**src/rtl/frame_stream_rx.sv**
```systemverilog
// frame_stream_rx: magic-word hunting frame receiver with width/height header and a FWFT pixel FIFO
//   Optional trailer checksum: define FRAME_STREAM_RX_CHECKSUM_EN.
//   Ports: clk, rst (async active-high); s_data_i/s_vld_i/s_rdy_o byte input;
//   m_data_o/m_vld_o/m_rdy_i/m_sof_o/m_eol_o pixel output; width_o/height_o latched dims;
//   full_o/empty_o FIFO status; busy_o; frame_done_o/hdr_err_o/chk_err_o one-cycle pulses.
module frame_stream_rx #(
  parameter int          DATA_W     = 8,
  parameter int          DIM_BYTES  = 4,
  parameter logic [31:0] MAGIC      = 32'h4245474E,
  parameter int          FIFO_DEPTH = 16,
  parameter int          MAX_DIM    = 4096
) (
  input  logic                   clk,
  input  logic                   rst,
  input  logic [DATA_W-1:0]      s_data_i,
  input  logic                   s_vld_i,
  output logic                   s_rdy_o,
  output logic [DATA_W-1:0]      m_data_o,
  output logic                   m_vld_o,
  input  logic                   m_rdy_i,
  output logic                   m_sof_o,
  output logic                   m_eol_o,
  output logic [8*DIM_BYTES-1:0] width_o,
  output logic [8*DIM_BYTES-1:0] height_o,
  output logic                   full_o,
  output logic                   empty_o,
  output logic                   busy_o,
  output logic                   frame_done_o,
  output logic                   hdr_err_o,
  output logic                   chk_err_o
);
  localparam int DIM_W = 8 * DIM_BYTES;
  localparam int AW    = $clog2(FIFO_DEPTH);
  localparam int CW    = AW + 1;
  localparam int BW    = $clog2(DIM_BYTES + 1);
`ifdef FRAME_STREAM_RX_CHECKSUM_EN
  typedef enum logic [2:0] {HUNT, HDR_W, HDR_H, PIX, CHK} state_t;
`else
  typedef enum logic [1:0] {HUNT, HDR_W, HDR_H, PIX} state_t;
`endif
  state_t             state_q, state_d;
  logic [1:0]         k_q, k_d;
  logic [BW-1:0]      bcnt_q, bcnt_d;
  logic [DIM_W-1:0]   wsh_q, wsh_d, hsh_q, hsh_d, wsh_nx, hsh_nx;
  logic [DIM_W-1:0]   width_q, width_d, height_q, height_d;
  logic [DIM_W-1:0]   col_q, col_d, row_q, row_d;
  logic               done_q, done_d, herr_q, herr_d;
  logic [DATA_W+1:0]  mem [FIFO_DEPTH];
  logic [AW-1:0]      wp_q, rp_q;
  logic [CW-1:0]      cnt_q;
  logic               in_acc, push, pop, last_b, last_col, last_row, hdr_bad, magic_hit;
`ifdef FRAME_STREAM_RX_CHECKSUM_EN
  logic [DATA_W-1:0]  xor_q, xor_d;
  logic               cerr_q, cerr_d;
`endif
  assign s_rdy_o   = (state_q == PIX) ? !full_o : 1'b1;
  assign in_acc    = s_vld_i && s_rdy_o;
  assign push      = in_acc && (state_q == PIX);
  assign pop       = !empty_o && m_rdy_i;
  assign full_o    = cnt_q == CW'(FIFO_DEPTH);
  assign empty_o   = cnt_q == '0;
  assign m_vld_o   = !empty_o;
  assign {m_eol_o, m_sof_o, m_data_o} = mem[rp_q];
  assign busy_o    = state_q != HUNT;
  assign width_o   = width_q;
  assign height_o  = height_q;
  assign frame_done_o = done_q;
  assign hdr_err_o = herr_q;
  // ~k selects MAGIC byte k counted from the MSB end
  assign magic_hit = s_data_i == DATA_W'(MAGIC[{~k_q, 3'b000} +: 8]);
  assign wsh_nx    = DIM_W'({wsh_q, s_data_i[7:0]});
  assign hsh_nx    = DIM_W'({hsh_q, s_data_i[7:0]});
  assign last_b    = bcnt_q == BW'(DIM_BYTES - 1);
  assign last_col  = col_q == width_q - 1'b1;
  assign last_row  = row_q == height_q - 1'b1;
  // height is checked on the value being completed by the current byte
  assign hdr_bad   = wsh_q == '0 || wsh_q > DIM_W'(MAX_DIM) || hsh_nx == '0 || hsh_nx > DIM_W'(MAX_DIM);
  always_comb begin
    state_d  = state_q;
    k_d      = k_q;
    bcnt_d   = bcnt_q;
    wsh_d    = wsh_q;
    hsh_d    = hsh_q;
    width_d  = width_q;
    height_d = height_q;
    col_d    = col_q;
    row_d    = row_q;
    done_d   = 1'b0;
    herr_d   = 1'b0;
`ifdef FRAME_STREAM_RX_CHECKSUM_EN
    xor_d    = xor_q;
    cerr_d   = 1'b0;
`endif
    if (in_acc) begin
      case (state_q)
        HUNT: begin
          k_d     = magic_hit ? ((k_q == 2'd3) ? 2'd0 : k_q + 2'd1) : {1'b0, s_data_i == DATA_W'(MAGIC[31:24])};
          bcnt_d  = '0;
          state_d = (magic_hit && k_q == 2'd3) ? HDR_W : HUNT;
        end
        HDR_W: begin
          wsh_d   = wsh_nx;
          bcnt_d  = last_b ? '0 : bcnt_q + 1'b1;
          state_d = last_b ? HDR_H : HDR_W;
        end
        HDR_H: begin
          hsh_d  = hsh_nx;
          bcnt_d = last_b ? '0 : bcnt_q + 1'b1;
          if (last_b) begin
            herr_d   = hdr_bad;
            state_d  = hdr_bad ? HUNT : PIX;
            width_d  = hdr_bad ? width_q : wsh_q;
            height_d = hdr_bad ? height_q : hsh_nx;
            col_d    = '0;
            row_d    = '0;
`ifdef FRAME_STREAM_RX_CHECKSUM_EN
            xor_d    = '0;
`endif
          end
        end
        PIX: begin
          col_d = last_col ? '0 : col_q + 1'b1;
          row_d = last_col ? row_q + 1'b1 : row_q;
`ifdef FRAME_STREAM_RX_CHECKSUM_EN
          xor_d   = xor_q ^ s_data_i;
          state_d = (last_col && last_row) ? CHK : PIX;
`else
          done_d  = last_col && last_row;
          state_d = (last_col && last_row) ? HUNT : PIX;
`endif
        end
`ifdef FRAME_STREAM_RX_CHECKSUM_EN
        CHK: begin
          cerr_d  = s_data_i != xor_q;
          done_d  = 1'b1;
          state_d = HUNT;
        end
`endif
        default: state_d = HUNT;
      endcase
    end
  end
  always_ff @(posedge clk or posedge rst) begin
    if (rst) begin
      state_q  <= HUNT;
      k_q      <= '0;
      bcnt_q   <= '0;
      wsh_q    <= '0;
      hsh_q    <= '0;
      width_q  <= '0;
      height_q <= '0;
      col_q    <= '0;
      row_q    <= '0;
      done_q   <= 1'b0;
      herr_q   <= 1'b0;
      wp_q     <= '0;
      rp_q     <= '0;
      cnt_q    <= '0;
    end else begin
      state_q  <= state_d;
      k_q      <= k_d;
      bcnt_q   <= bcnt_d;
      wsh_q    <= wsh_d;
      hsh_q    <= hsh_d;
      width_q  <= width_d;
      height_q <= height_d;
      col_q    <= col_d;
      row_q    <= row_d;
      done_q   <= done_d;
      herr_q   <= herr_d;
      wp_q     <= push ? wp_q + 1'b1 : wp_q;
      rp_q     <= pop ? rp_q + 1'b1 : rp_q;
      cnt_q    <= cnt_q + CW'(push) - CW'(pop);
    end
  end
  always_ff @(posedge clk) begin
    if (push) mem[wp_q] <= {last_col, col_q == '0 && row_q == '0, s_data_i};
  end
`ifdef FRAME_STREAM_RX_CHECKSUM_EN
  always_ff @(posedge clk or posedge rst) begin
    if (rst) begin
      xor_q  <= '0;
      cerr_q <= 1'b0;
    end else begin
      xor_q  <= xor_d;
      cerr_q <= cerr_d;
    end
  end
  assign chk_err_o = cerr_q;
`else
  assign chk_err_o = 1'b0;
`endif
endmodule

```
**config.mk**
```make
export PLATFORM = asap7
export DESIGN_NAME = frame_stream_rx
export DESIGN_NICKNAME = d
export VERILOG_FILES = /design/src/rtl/frame_stream_rx.sv
export SDC_FILE = /design/constraint.sdc
export NUM_CORES = 1
export LEC_CHECK = 0
export BUFFER_PORTS_ARGS = -buffer_cell BUFx2_ASAP7_75t_R
export CORE_MARGIN = 1.5
export CORE_UTILIZATION = 60
export CORNER = TC
export DETAILED_ROUTE_END_ITERATION = 16
export PLACE_DENSITY_LB_ADDON = 0.15
export SLEW_MARGIN = 30
export SYNTH_ARGS = -nofsm -noshare
export SYNTH_HDL_FRONTEND = slang
export SYNTH_SLANG_ARGS = --single-unit
export TNS_END_PERCENT = 20
```
**constraint.sdc**
```tcl
# times in ps, capacitances in fF
create_clock -name clk -period 1245 [get_ports clk]
set_input_delay 186.75 -clock clk [delete_from_list [all_inputs] [get_ports clk]]
set_output_delay 186.75 -clock clk [all_outputs]
set_load 0.5 [all_outputs]
```
# After elaboration in Yosys (flattened, before gate mapping)
# Memory sizes are Yosys's and may differ from the RTL's.
# Cells that the tools add are included.
# op_classes
shift	1
add_sub_neg	10
n_bitwise	2
magnitude_cmp	2
reduce_logical	29
eq_ne	12
n_mux	23
# op_table
operator	n
32-bit zero test	4
32-bit one-hot mux with 2 select lines	2
32-bit two-way mux	3
32-bit by 1-bit adder with 32-bit output (second input constant)	2
32-bit == test	2
32-bit by 13-bit greater-than comparator with 1-bit output (second input constant)	2
32-bit by 1-bit subtractor with 32-bit output (second input constant)	2
32-bit by 6-bit indexed part select with 8-bit output (first input constant)	1
2-bit two-way mux	6
2-bit AND reduction	5
1-bit two-way mux	9
4-bit by 1-bit adder with 4-bit output (second input constant)	2
8-bit by 7-bit == test with 1-bit output (second input constant)	1
8-bit == test	1
2-bit one-hot mux with 4 select lines	1
4-bit AND reduction	2
2-bit == test (second input constant)	3
1-bit logical AND	6
3-bit one-hot mux with 2 select lines	1
2-bit nonzero test	3
5-bit by 1-bit adder with 5-bit output	1
5-bit == test (second input constant)	1
5-bit zero test	1
5-bit by 1-bit subtractor with 5-bit output	1
other kinds (13)	17
# word_totals
n_memories	1
elab_cells	94
register_bits	206
ramBits	160
in_bits	12
out_inout_bits	82
# mem_list
memory	depth	word_bits	read_ports	rd_clocked_by_memory_dff	wr	line	text
mem	16	10	1	0	1	48	logic [DATA_W+1:0] mem [FIFO_DEPTH];

# Longest topological paths before layout
# Gate-level depths: netlist of the first run.
# logic_depth
ltp_word	7
ltp_mapped	13
depth_no_buf	10

# Least setup slack after synthesis of the first run
# No wires, ideal clock.
# synth_timing
path_kind	input to register
start	input s_vld_i
end	register col_q[23]
path_buffers	1
cell_stages	9
path_slack_ps	721.7
arrival_ps	502.5
t_required_ps	1224.1
setup_time_ps	20.9
cell_sequence	BUFx2 NAND2x1 OR5x1 OR4x1 OR3x1 OR3x1 OR3x1 NAND2x1 AND3x1
# synth_between
elab_chain_len	2
# synth_lines
element	line	text
from (decl)	16	input logic s_vld_i,
1-bit logical AND	57	assign in_acc = s_vld_i && s_rdy_o;
3-bit AND reduction (no line)	n/a	
to (signal assigned)	167	col_q <= col_d;
to (decl)	46	logic [DIM_W-1:0] col_q, col_d, row_q, row_d;
# Every way passes these cells.
# A chain may end at the register's enable or synchronous reset.

# Worst setup path in the final report of the first run
# layout_timing
start	register rp_q[1]
end	output m_data_o[0]
# layout_between
elab_chain_len	1
# layout_lines
element	line	text
from (decl)	49	logic [AW-1:0] wp_q, rp_q;
from (signal assigned)	172	rp_q <= pop ? rp_q + 1'b1 : rp_q;
memory read 16 x 10 bit	n/a	
to (decl)	18	output logic [DATA_W-1:0] m_data_o,
# Every way passes these cells.

==> results of run 1 <==
[through the flow]
stage | setup WS, ps | hold WS (ps)
3_5_place_dp | 590 | 58.0
2_1_floorplan | 493 | 54.9
4_1_cts | 514 | 57.6
5_1_grt | 497 | 58.8
3_3_place_gp | 594 | 56.6
6_report | 517 | 57.6
[cells in the mapped netlist, types with 21 or more instances]
cell type / count
AND2x2: 94
AND3x1: 147
AND4x1: 54
AND5x1: 36
AO21x1: 154
AOI21x1: 68
BUFx2: 156
DFFASRHQNx1: 206
DFFHQNx1: 160
INVx1: 202
NAND2x1: 211
NOR2x1: 26
OA211x2: 84
OA21x2: 200
OAI21x1: 51
OR2x2: 40
OR3x1: 72
OR4x1: 21
XNOR2x2: 57
XOR2x2: 46
[layout make-up]
type	instances	area, um^2
multi-input combinational	1417	146
fill	2500	168
tap	162	4.72
sequential	366	125
clock inverter	9	0.787
tie	207	9.05
inverter	202	8.88
clock buffer	29	7.57
timing repair buffer	112	10.7
[worst max-delay path by stage]
stage / start / end / cells after the start
final: rp_q[1] / m_data_o[0] / 6
after floorplan: rst / bcnt_q[0] / 1
after global routing: rp_q[1] / m_data_o[0] / 6
after detailed placement: s_data_i[1] / height_o[26] / 9
after CTS: rp_q[1] / m_data_o[0] / 6
after global placement: s_data_i[1] / height_o[26] / 9
[power breakdown]
part	internal (mW)	switching, mW	total, mW
clock network	0.130	0.125	0.255
registers	0.521	0.142	0.663
logic	0.375	0.291	0.665
total	1.03	0.557	1.58
[logic make-up after synthesis]
logic type,share of synthesized area (%)
AOI/OAI and AO/OA,20.8
xor gates and xnor gates,5.67
adders and majority gates,0.160
buffers and inverters,7.05
DFF,42.8
other,0.0300
and+or+nand+nor,23.5
[layer usage]
metal | GRT usage, % | up-vias
M1 | - | 7474
M2 | 27.4 | 11500
M3 | 26.1 | 1214
M4 | 1.78 | 103
M5 | 1.64 | 0
M6 | 0 | 0
M7 | 0 | -
[registers in the layout, summed over array words and instances, names as in the netlist, 3 cells and up]
register,flops
wp_q,4
mem,160
height_o,32
rp_q,4
hsh_q,24
width_o,32
col_q,32
row_q,32
bcnt_q,3
wsh_q,32
cnt_q,5
[critical path, cell delays in order, from the launching register on]
cell and delay [ps]:
DFFASRHQNx1 124, INVx1 119, OA211x2 86, OR3x1 32, AND3x1 21, AO21x1 32
BUFx2 25
==> impl_results.md, run 1 <==
* Outcome: completed
* Post-CTS Repair Setup Buffers at 0
* Worst hold-check path type: reg2reg
* Slew Limit Fails at 0
* Via density per instance at 8.10
* Yosys cell types at 37
* Total power density per cell area at slightly above 5000 mW/mm^2
* Final std cell area, no fill at roughly 310 um^2
* FMAX at 1.37 GHz
* I/O pin cnt at 94
* Clock sink total at 366
* Fraction of final layout cells sized beyond drive strength 1 at between 20% and 30%
* Leakage power summed over all cells at 248 nW
* Clock slew at the register clock pins of the worst setup and hold paths at 17 ps
* Routed length on M3 at approximately 3.4 mm
* Overall Power at 1.58 mW
* Core region area at 481 um^2
* DRC violation count after routing at 0
* Hold Buf Count CTS at 0
* Register-to-register setup slack at 655 ps
* Clk root buf: BUFx8
* Number of routed nets with antenna violations at 0
* Source of the worst hold timing path: wsh_q[29]
* Total overflow reported by the global router at 0
* Number of warning messages in the yosys log at 1
* Clock insertion delay at the later pin of the skew report at 96 ps
* DR iter-0 viols at 471
* Worst Reg-to-Reg Cells at 10
* Library cell occupying the most area in the post-synthesis netlist: DFFASRHQNx1
* Flip-flop and latch count after synthesis at 366
* Top-area cell type share of the netlist area at 26.8%
* Vias in the first global route at 17.8k
* Final critical-path required period at 728 ps
* Dominant register cell in the synthesized netlist: DFFASRHQNx1
* Routed M2 length at 2.18 mm
* GPL Wtd Cong at 0.594
* Most frequent standard cell in the layout excluding fill and tap cells: NAND2x1
* Die outline area at 627 um^2
* Maximum number of pins on one net before global-route repair at 129
* Portion of the post-synthesis area used by sequential elements at 42.8%
* Count of port buffers added during placement at 92
* Accumulated negative setup slack at 0 ps
* Source of the worst register-to-register timing path: width_o[0]
* Routed wire length on M4 at 594 um
* Leading post-synthesis cells by cell area: DFFASRHQNx1, DFFHQNx1, OA21x2, NAND2x1, AO21x1
* Ant. Diodes at 0
* Endpoint of the lowest-slack register-to-register path: row_q[21]
* Number of buffers added by the clock tree synthesis step at 21
* Global-route total usage across every layer at 11.7%
* Worst-case headroom to the max-slew limit at between 30% and 40%
* Category of the critical setup timing path: reg2out
* Placed standard-cell area at approximately 300 um^2
* Final hold vios at 0
* Worst path arrival time at 541 ps
* Syn Area/Cell at 0.136 um^2
* RSZ-0062 raised after global routing: false
* Worst EP required at around 1100 ps
* Commonest non-fill, non-tap cells in the layout: NAND2x1, DFFASRHQNx1, TIEHIx1
* WHS Path Cells at 1
* Max cap viols at 0
* Crit path launch type: register
* Capturing element type of the critical path: primary output
* Final-report setup violation count at 0
* Iteration count of the initial detailed-routing pass at 4
* Total half-perimeter wirelength after legalization and detailed placement at around 4.3 mm
* Net count, final at 2340
* Hold Crit Endpoint: wsh_q[29]
* Slew @ Worst Pin at 207 ps
* Buffer levels on the longest clock path at 3
* TritonCTS clock tree: done
* Top layer reached by signal wires: M5
* Die W at 25.0 um
* DR vias at 20.3k
* Top fanout value on the critical path at 30
* Height of the die at between 20 and 30 um
* Max IR drop VDD at 2900 uV
* Post-route clock period utilization at ~58%
* Initial Utilization at 60.6%
* Global-route wire length before repair at 9.63 mm
* Total Wirelength at 6.24 mm
* Share of flip-flops with an asynchronous set or reset at 56.3%
* Standard-cell row count at slightly above 80
* Post-synthesis to final-layout area growth at 7.22%
* Syn Std Cell Area at about 290 um^2
* Number of cells in the design after placement at ~2.5k
* Post-Layout Cell Count at 2504
* Final core utilization at around two thirds
* Post-CTS Resized at 0
* Clock Skews at 11.6 ps
* Post-synthesis instance total at 2147
* Final routed wire length divided by cell count at between 2 and 2.5 um
* Number of H-tree branching levels at 1
(Power assumes the default switching activity.)
==> run 2, diff against run 1 <==
- CORE_UTILIZATION: 60 -> 56
- clock period: 1245 -> 630 ps (I/O delays scaled with it)
==> impl_results.md, run 2 (synthesis gave the netlist of run 1 again) <==
* Initial Utilization at 56.4% (was 60.6%)
* Clock insertion delay at the later pin of the skew report at 96 ps (about the same)
* Fraction of final layout cells sized beyond drive strength 1 at 29.6% (was 29.0%)
* Top fanout value on the critical path at 21 (was 30)
* Total Wirelength at 6.17 mm (was 6.24 mm)
* DRC violation count after routing at 0 (unchanged)
* Final-report setup violation count at 0 (unchanged)
* Vias in the first global route at 17.8k (about the same)
* Outcome: completed (unchanged)
* Final hold vios at 0 (unchanged)
* Slew @ Worst Pin at 236 ps (was 207 ps)
* Category of the critical setup timing path: reg2out (unchanged)
* Endpoint of the lowest-slack register-to-register path: row_q[12] (was row_q[21])
* Max cap viols at 0 (unchanged)
* Total buffers and inverters traversed by the critical path at 2 (unchanged)
* Commonest non-fill, non-tap cells in the layout: NAND2x1, DFFASRHQNx1, TIEHIx1 (unchanged)
* Worst-case headroom to the max-slew limit at 26.2% (was 35.2%)
* Worst hold-check path type: in2async (was reg2reg)
* GPL Wtd Cong at 0.566 (was 0.594)
* Core region area at 517 um^2 (was 481 um^2)
* Max reg flops at 160 (unchanged)
* Accumulated negative setup slack at 0 ps (unchanged)
* Die W at 25.8 um (was 25.0 um)
* Most frequent standard cell in the layout excluding fill and tap cells: NAND2x1 (unchanged)
* Clock Skews at 10.9 ps (was 11.6 ps)
* Capturing element type of the critical path: primary output (unchanged)
* Ant. Diodes at 0 (unchanged)
* Peak per-stage delay on the critical path at 139 ps (was 124 ps)
* Final setup margin at 59.1 ps (was 517 ps)
* Filler cell count at 2769 (was 2500)
* Post-CTS Resized at 0 (unchanged)
* Source of the worst register-to-register timing path: width_o[0] (unchanged)
* Worst path arrival time at 476 ps (was 541 ps)
* Clock sink total at 366 (unchanged)
* Largest register by flop count: mem (unchanged)
* Net count, final at 2358 (was 2340)
* I/O pin cnt at 94 (unchanged)
* Final critical-path required period at 571 ps
* Crit path launch type: register (unchanged)
* Die outline area at 666 um^2 (was 627 um^2)
* RSZ-0062 raised after global routing: false (unchanged)
* Number of buffers added by the clock tree synthesis step at 22 (was 21)
* Clk root buf: BUFx8 (unchanged)
* Via density per instance at 8.06 (was 8.10)
* Library cell contributing the largest single delay on the critical path: DFFASRHQNx1 (unchanged)
* Max IR drop VDD at 3220 uV (was 2900 uV)
* Critical path cell sequence: INVx1 > OA211x2 > AO21x1 > AO21x1 > AO21x1 > BUFx2 (was INVx1 > OA211x2 > OR3x1 > AND3x1 > AO21x1 > BUFx2)
* DR vias at 20.4k (was 20.3k)
* Most common cell on crit path: AO21x1
* Iteration count of the initial detailed-routing pass at 5 (was 4)
* Worst Reg-to-Reg Cells at 10 (unchanged)
* Worst EP required at 536 ps (was 1058 ps)
* Standard-cell row count at 84 (was 81)
* Hold Buf Count CTS at 0 (unchanged)
* Buffer levels on the longest clock path at 3 (unchanged)
* Post-synthesis to final-layout area growth at 7.62% (was 7.22%)
* Worst slack, placed at 83.0 ps (was 590 ps)
* Clock slew at the register clock pins of the worst setup and hold paths at 17 ps (about the same)
* Total overflow reported by the global router at 0 (unchanged)
* Post-CTS Repair Setup Buffers at 0 (unchanged)
* Total power density per cell area at 10100 mW/mm^2 (was 5070 mW/mm^2)
* Global-route total usage across every layer at 10.8% (was 11.7%)
* Leakage power summed over all cells at 250 nW (was 248 nW)
* Height of the die at 25.8 um (was 25.0 um)
* Count of port buffers added during placement at 92 (unchanged)
* TritonCTS clock tree: done (unchanged)
* Global-route wire length before repair at 9.55 mm (was 9.63 mm)
* Slew Limit Fails at 0 (unchanged)
* Crit-path leading delay family: compound AO/OA/AOI/OAI gates (was buffers and inverters)
* FMAX at between 1.5 and 2 GHz
* Number of H-tree branching levels at 1 (unchanged)
* Register-to-register setup slack at 68 ps (was 655 ps)
* DR iter-0 viols at 535 (was 471)
* Total half-perimeter wirelength after legalization and detailed placement at 4.31 mm (was 4.34 mm)
* Number of routed nets with antenna violations at 0 (unchanged)
* Maximum number of pins on one net before global-route repair at 98 (was 129)
* Post-route clock period utilization at about nine tenths
* Final routed wire length divided by cell count at 2.44 um (was 2.49 um)
run 2: changes by cell type in the layout (fill, tap and decap cells not counted), sizes merged:
cell / change
INV: -2
BUF: +21
run 2: worst max-delay path by stage:
| stage | end | slack [ps] | cells past startpoint | startpoint |
|---|---|---|---|---|
| floorplan | row_q[30] | 116 | 9 | row_q[1] |
| detailed placement | row_q[30] | 83 | 9 | row_q[0] |
| finish | m_data_o[6] | 59 | 6 | rp_q[0] |
| global placement | row_q[30] | 85 | 9 | row_q[0] |
| global route | m_data_o[2] | 39 | 6 | rp_q[0] |
| CTS | m_data_o[6] | 55 | 6 | rp_q[0] |
run 2: power by group:
group / internal [mW] / total (mW) / leakage, nW / switching (mW)
registers: 1.03 / 1.30 / 71.0 / 0.271
clock network: 0.309 / 0.560 / 14.9 / 0.251
logic: 0.734 / 1.31 / 164 / 0.576
total: 2.07 / 3.17 / 250 / 1.10
run 2: area by class of cell:
class / instances / area, um^2 / share of cell area [%]
Tap cell: 168 / 4.90 / 1.56
Timing Repair Buffer: 129 / 10.3 / 3.28
Clock buffer: 33 / 9.10 / 2.90
Inverter: 202 / 8.89 / 2.84
Multi-Input combinational cell: 1417 / 146 / 46.6
Clock inverter: 7 / 0.598 / 0.191
Tie cell: 207 / 9.05 / 2.89
Sequential cell: 366 / 125 / 39.8
run 2: through the flow:
stage | instance area, um^2 | hold slack [ps] | power [mW] | utilization, % | std cells
finish | 314 | 12.6 | 3.17 | 60.7 | 2529
global route | 314 | 17.7 | 3.27 | 60.7 | 2529
CTS | 314 | 23.6 | 3.17 | 60.7 | 2529
detailed placement | 304 | 57.6 | 2.62 | 58.8 | 2489
global placement | 303 | 56.7 | 2.60 | 58.7 | 2485
floorplan | 300 | 54.9 | 2.46 | - | 2352
run 2: layer usage:
metal / track usage (%) / routed length [um] / vias up
M5: 1.36 / 110 / 0
M4: 1.59 / 552 / 122
M1: - / - / 7511
M7: 0 / 0 / -
M2: 26.2 / 2310 / 11600
M3: 23.3 / 3190 / 1159
M6: 0 / 0 / 0
==> run 3, diff against run 2 <==
- PLACE_DENSITY: unset -> 0.83
- PLACE_DENSITY_LB_ADDON: 0.15 -> unset
==> impl_results.md, run 3 (synthesis gave the netlist of run 1 again) <==
* Total half-perimeter wirelength after legalization and detailed placement at 4.23 mm (was 4.31 mm)
* Die outline area at 666 um^2 (unchanged)
* Max IR drop VDD at 4960 uV (was 3220 uV)
* Maximum number of pins on one net before global-route repair at 134 (was 98)
* Number of buffers added by the clock tree synthesis step at 21 (was 22)
* FMAX at 1.75 GHz (about the same)
* RSZ-0062 raised after global routing: false (unchanged)
* Worst EP required at 700 ps (was 536 ps)
* Worst-case headroom to the max-slew limit at 33.0% (was 26.2%)
* Leakage power summed over all cells at 247 nW (was 250 nW)
* Switching power summed over all nets at 1.10 mW (about the same)
* Power Internal at 2.01 mW (was 2.07 mW)
* Clock slew at the register clock pins of the worst setup and hold paths at 17 ps (about the same)
* Endpoint of the lowest-slack register-to-register path: row_q[23] (was row_q[12])
* Clock insertion delay at the later pin of the skew report at 93 ps (was 96 ps)
* Fraction of final layout cells sized beyond drive strength 1 at 29.2% (was 29.6%)
* Final hold vios at 0 (unchanged)
* GPL Wtd Cong at 0.589 (was 0.566)
* Accumulated negative setup slack at 0 ps (unchanged)
* Post-CTS Repair Setup Buffers at 0 (unchanged)
* Worst hold-check path type: in2async (unchanged)
* Clk root buf: BUFx8 (unchanged)
* Count of port buffers added during placement at 92 (unchanged)
* Ant. Diodes at 0 (unchanged)
* Final routed wire length divided by cell count at 2.40 um (was 2.44 um)
* Top fanout value on the critical path at 19 (was 21)
* Core region area at 517 um^2 (unchanged)
* Total overflow reported by the global router at 0 (unchanged)
* Initial Utilization at 56.4% (unchanged)
* Max cap viols at 0 (unchanged)
* Clock Power Share at 16.2% (was 17.7%)
* Slew @ Worst Pin at 214 ps (was 236 ps)
* Max reg flops at 160 (unchanged)
* Relative contribution of sequential cells to total power at 41.6% (was 41.0%)
* Routed M2 length at 2.09 mm (was 2.31 mm)
* Outcome: completed (unchanged)
* Area of the multi-input gates at 146 um^2 (unchanged)
* Number of H-tree branching levels at 1 (unchanged)
* Hold Buf Count CTS at 0 (unchanged)
* Number of routed nets with antenna violations at 0 (unchanged)
* Worst path arrival time at 640 ps (was 476 ps)
* Clock sink total at 366 (unchanged)
* Iteration count of the initial detailed-routing pass at 4 (was 5)
* Vias in the first global route at 18.0k (was 17.8k)
* Standard-cell row count at 84 (unchanged)
* Largest register by flop count: mem (unchanged)
* Minimum hold slack at 13.0 ps (was 12.6 ps)
* Source of the worst register-to-register timing path: width_o[0] (unchanged)
* Filler cell count at 2460 (was 2769)
* Total Wirelength at 6.05 mm (was 6.17 mm)
* Slew Limit Fails at 0 (unchanged)
* DR vias at 20.2k (was 20.4k)
* TritonCTS clock tree: done (unchanged)
* Routed wire length on M4 at 628 um (was 552 um)
* Buffer levels on the longest clock path at 3 (unchanged)
* Routed length on M3 at 3.22 mm (was 3.19 mm)
* Commonest non-fill, non-tap cells in the layout: NAND2x1, DFFASRHQNx1, TIEHIx1 (unchanged)
* Post-synthesis to final-layout area growth at 7.21% (was 7.62%)
* Post-route clock period utilization at 90.5% (was 90.6%)
* Net count, final at 2347 (was 2358)
* Via density per instance at 8.03 (was 8.06)
* Register Area at 125 um^2 (unchanged)
* Global-route total usage across every layer at 10.6% (was 10.8%)
* Final critical-path required period at 570 ps (was 571 ps)
* Post-CTS Resized at 0 (unchanged)
* Combinational cell fraction of total power at 42.2% (was 41.3%)
* Switching Share at 35.3% (was 34.6%)
* I/O pin cnt at 94 (unchanged)
* Die W at 25.8 um (unchanged)
* Category of the critical setup timing path: reg2reg (was reg2out)
* Worst Reg-to-Reg Cells at 10 (unchanged)
* DRC violation count after routing at 0 (unchanged)
* Final-report setup violation count at 0 (unchanged)
* Height of the die at 25.8 um (unchanged)
* Register-to-register setup slack at 60 ps (was 68 ps)
* Clock Skews at 10.5 ps (was 10.9 ps)
* DR iter-0 viols at 526 (was 535)
* Crit path launch type: register (unchanged)
* Global-route wire length before repair at 9.46 mm (was 9.55 mm)
* Total power density per cell area at 9940 mW/mm^2 (was 10100 mW/mm^2)
* Most frequent standard cell in the layout excluding fill and tap cells: NAND2x1 (unchanged)
* Capturing element type of the critical path: register (was primary output)
run 3: cell types whose count changed in the layout (fill, tap and decap cells not counted), sizes merged:
cell / change
BUF: -15
CKINVDC: +2
run 3: layer usage:
layer / vias to the layer above / share of wire, % / GRT usage, %
M3: 1267 / 53 / 23.2
M6: 0 / 0 / 0
M1: 7487 / - / -
M7: - / 0 / 0
M5: 0 / 1.8 / 1.52
M4: 118 / 10 / 1.56
M2: 11300 / 35 / 24.9
run 3: cell type report:
cell class	count	share of cell area, %
multi-input combinational	1417	46.7
sequential	366	39.9
timing repair buffer	119	3.26
tie	207	2.90
inverter	202	2.85
clock buffer	28	2.35
tap	168	1.57
clock inverter	9	0.411
run 3: worst max-delay path by stage:
stage,start,endpoint,slack [ps],cells past startpoint
2_1_floorplan,row_q[1],row_q[30],116,9
3_3_place_gp,width_o[0],row_q[25],79,10
3_5_place_dp,width_o[0],row_q[22],68,10
5_1_grt,width_o[0],row_q[22],45,10
4_1_cts,width_o[0],row_q[22],69,10
6_report,width_o[0],row_q[23],60,10
run 3: stage by stage:
step	utilization [%]	setup slack [ps]	total power, mW	cells	instance area (um^2)
detailed placement	58.7	68.3	2.61	2477	303
CTS	60.4	69.3	3.10	2514	312
floorplan	-	116	2.46	2352	300
global placement	58.6	78.7	2.58	2475	303
finish	60.4	59.8	3.10	2516	312
global route	60.4	44.9	3.19	2516	312
run 3: critical path, stage by stage, from the launching register on:
cell and delay (ps):
DFFASRHQNx1 86, AND5x1 65, AND5x1 67, AND4x1 41
XNOR2x2 36, OA211x2 38, AND5x1 29, OAI21x1 59
BUFx3 59, OR2x2 32, AND3x1 24
run 3: power by group through the flow:
stage / Combinational [mW] / Sequential, mW / Clock [mW]
floorplan: 1.22 / 1.24 / 0
global placement: 1.28 / 1.30 / 0
detailed placement: 1.30 / 1.31 / 0
CTS: 1.30 / 1.29 / 0.503
global route: 1.37 / 1.31 / 0.522
finish: 1.31 / 1.29 / 0.502
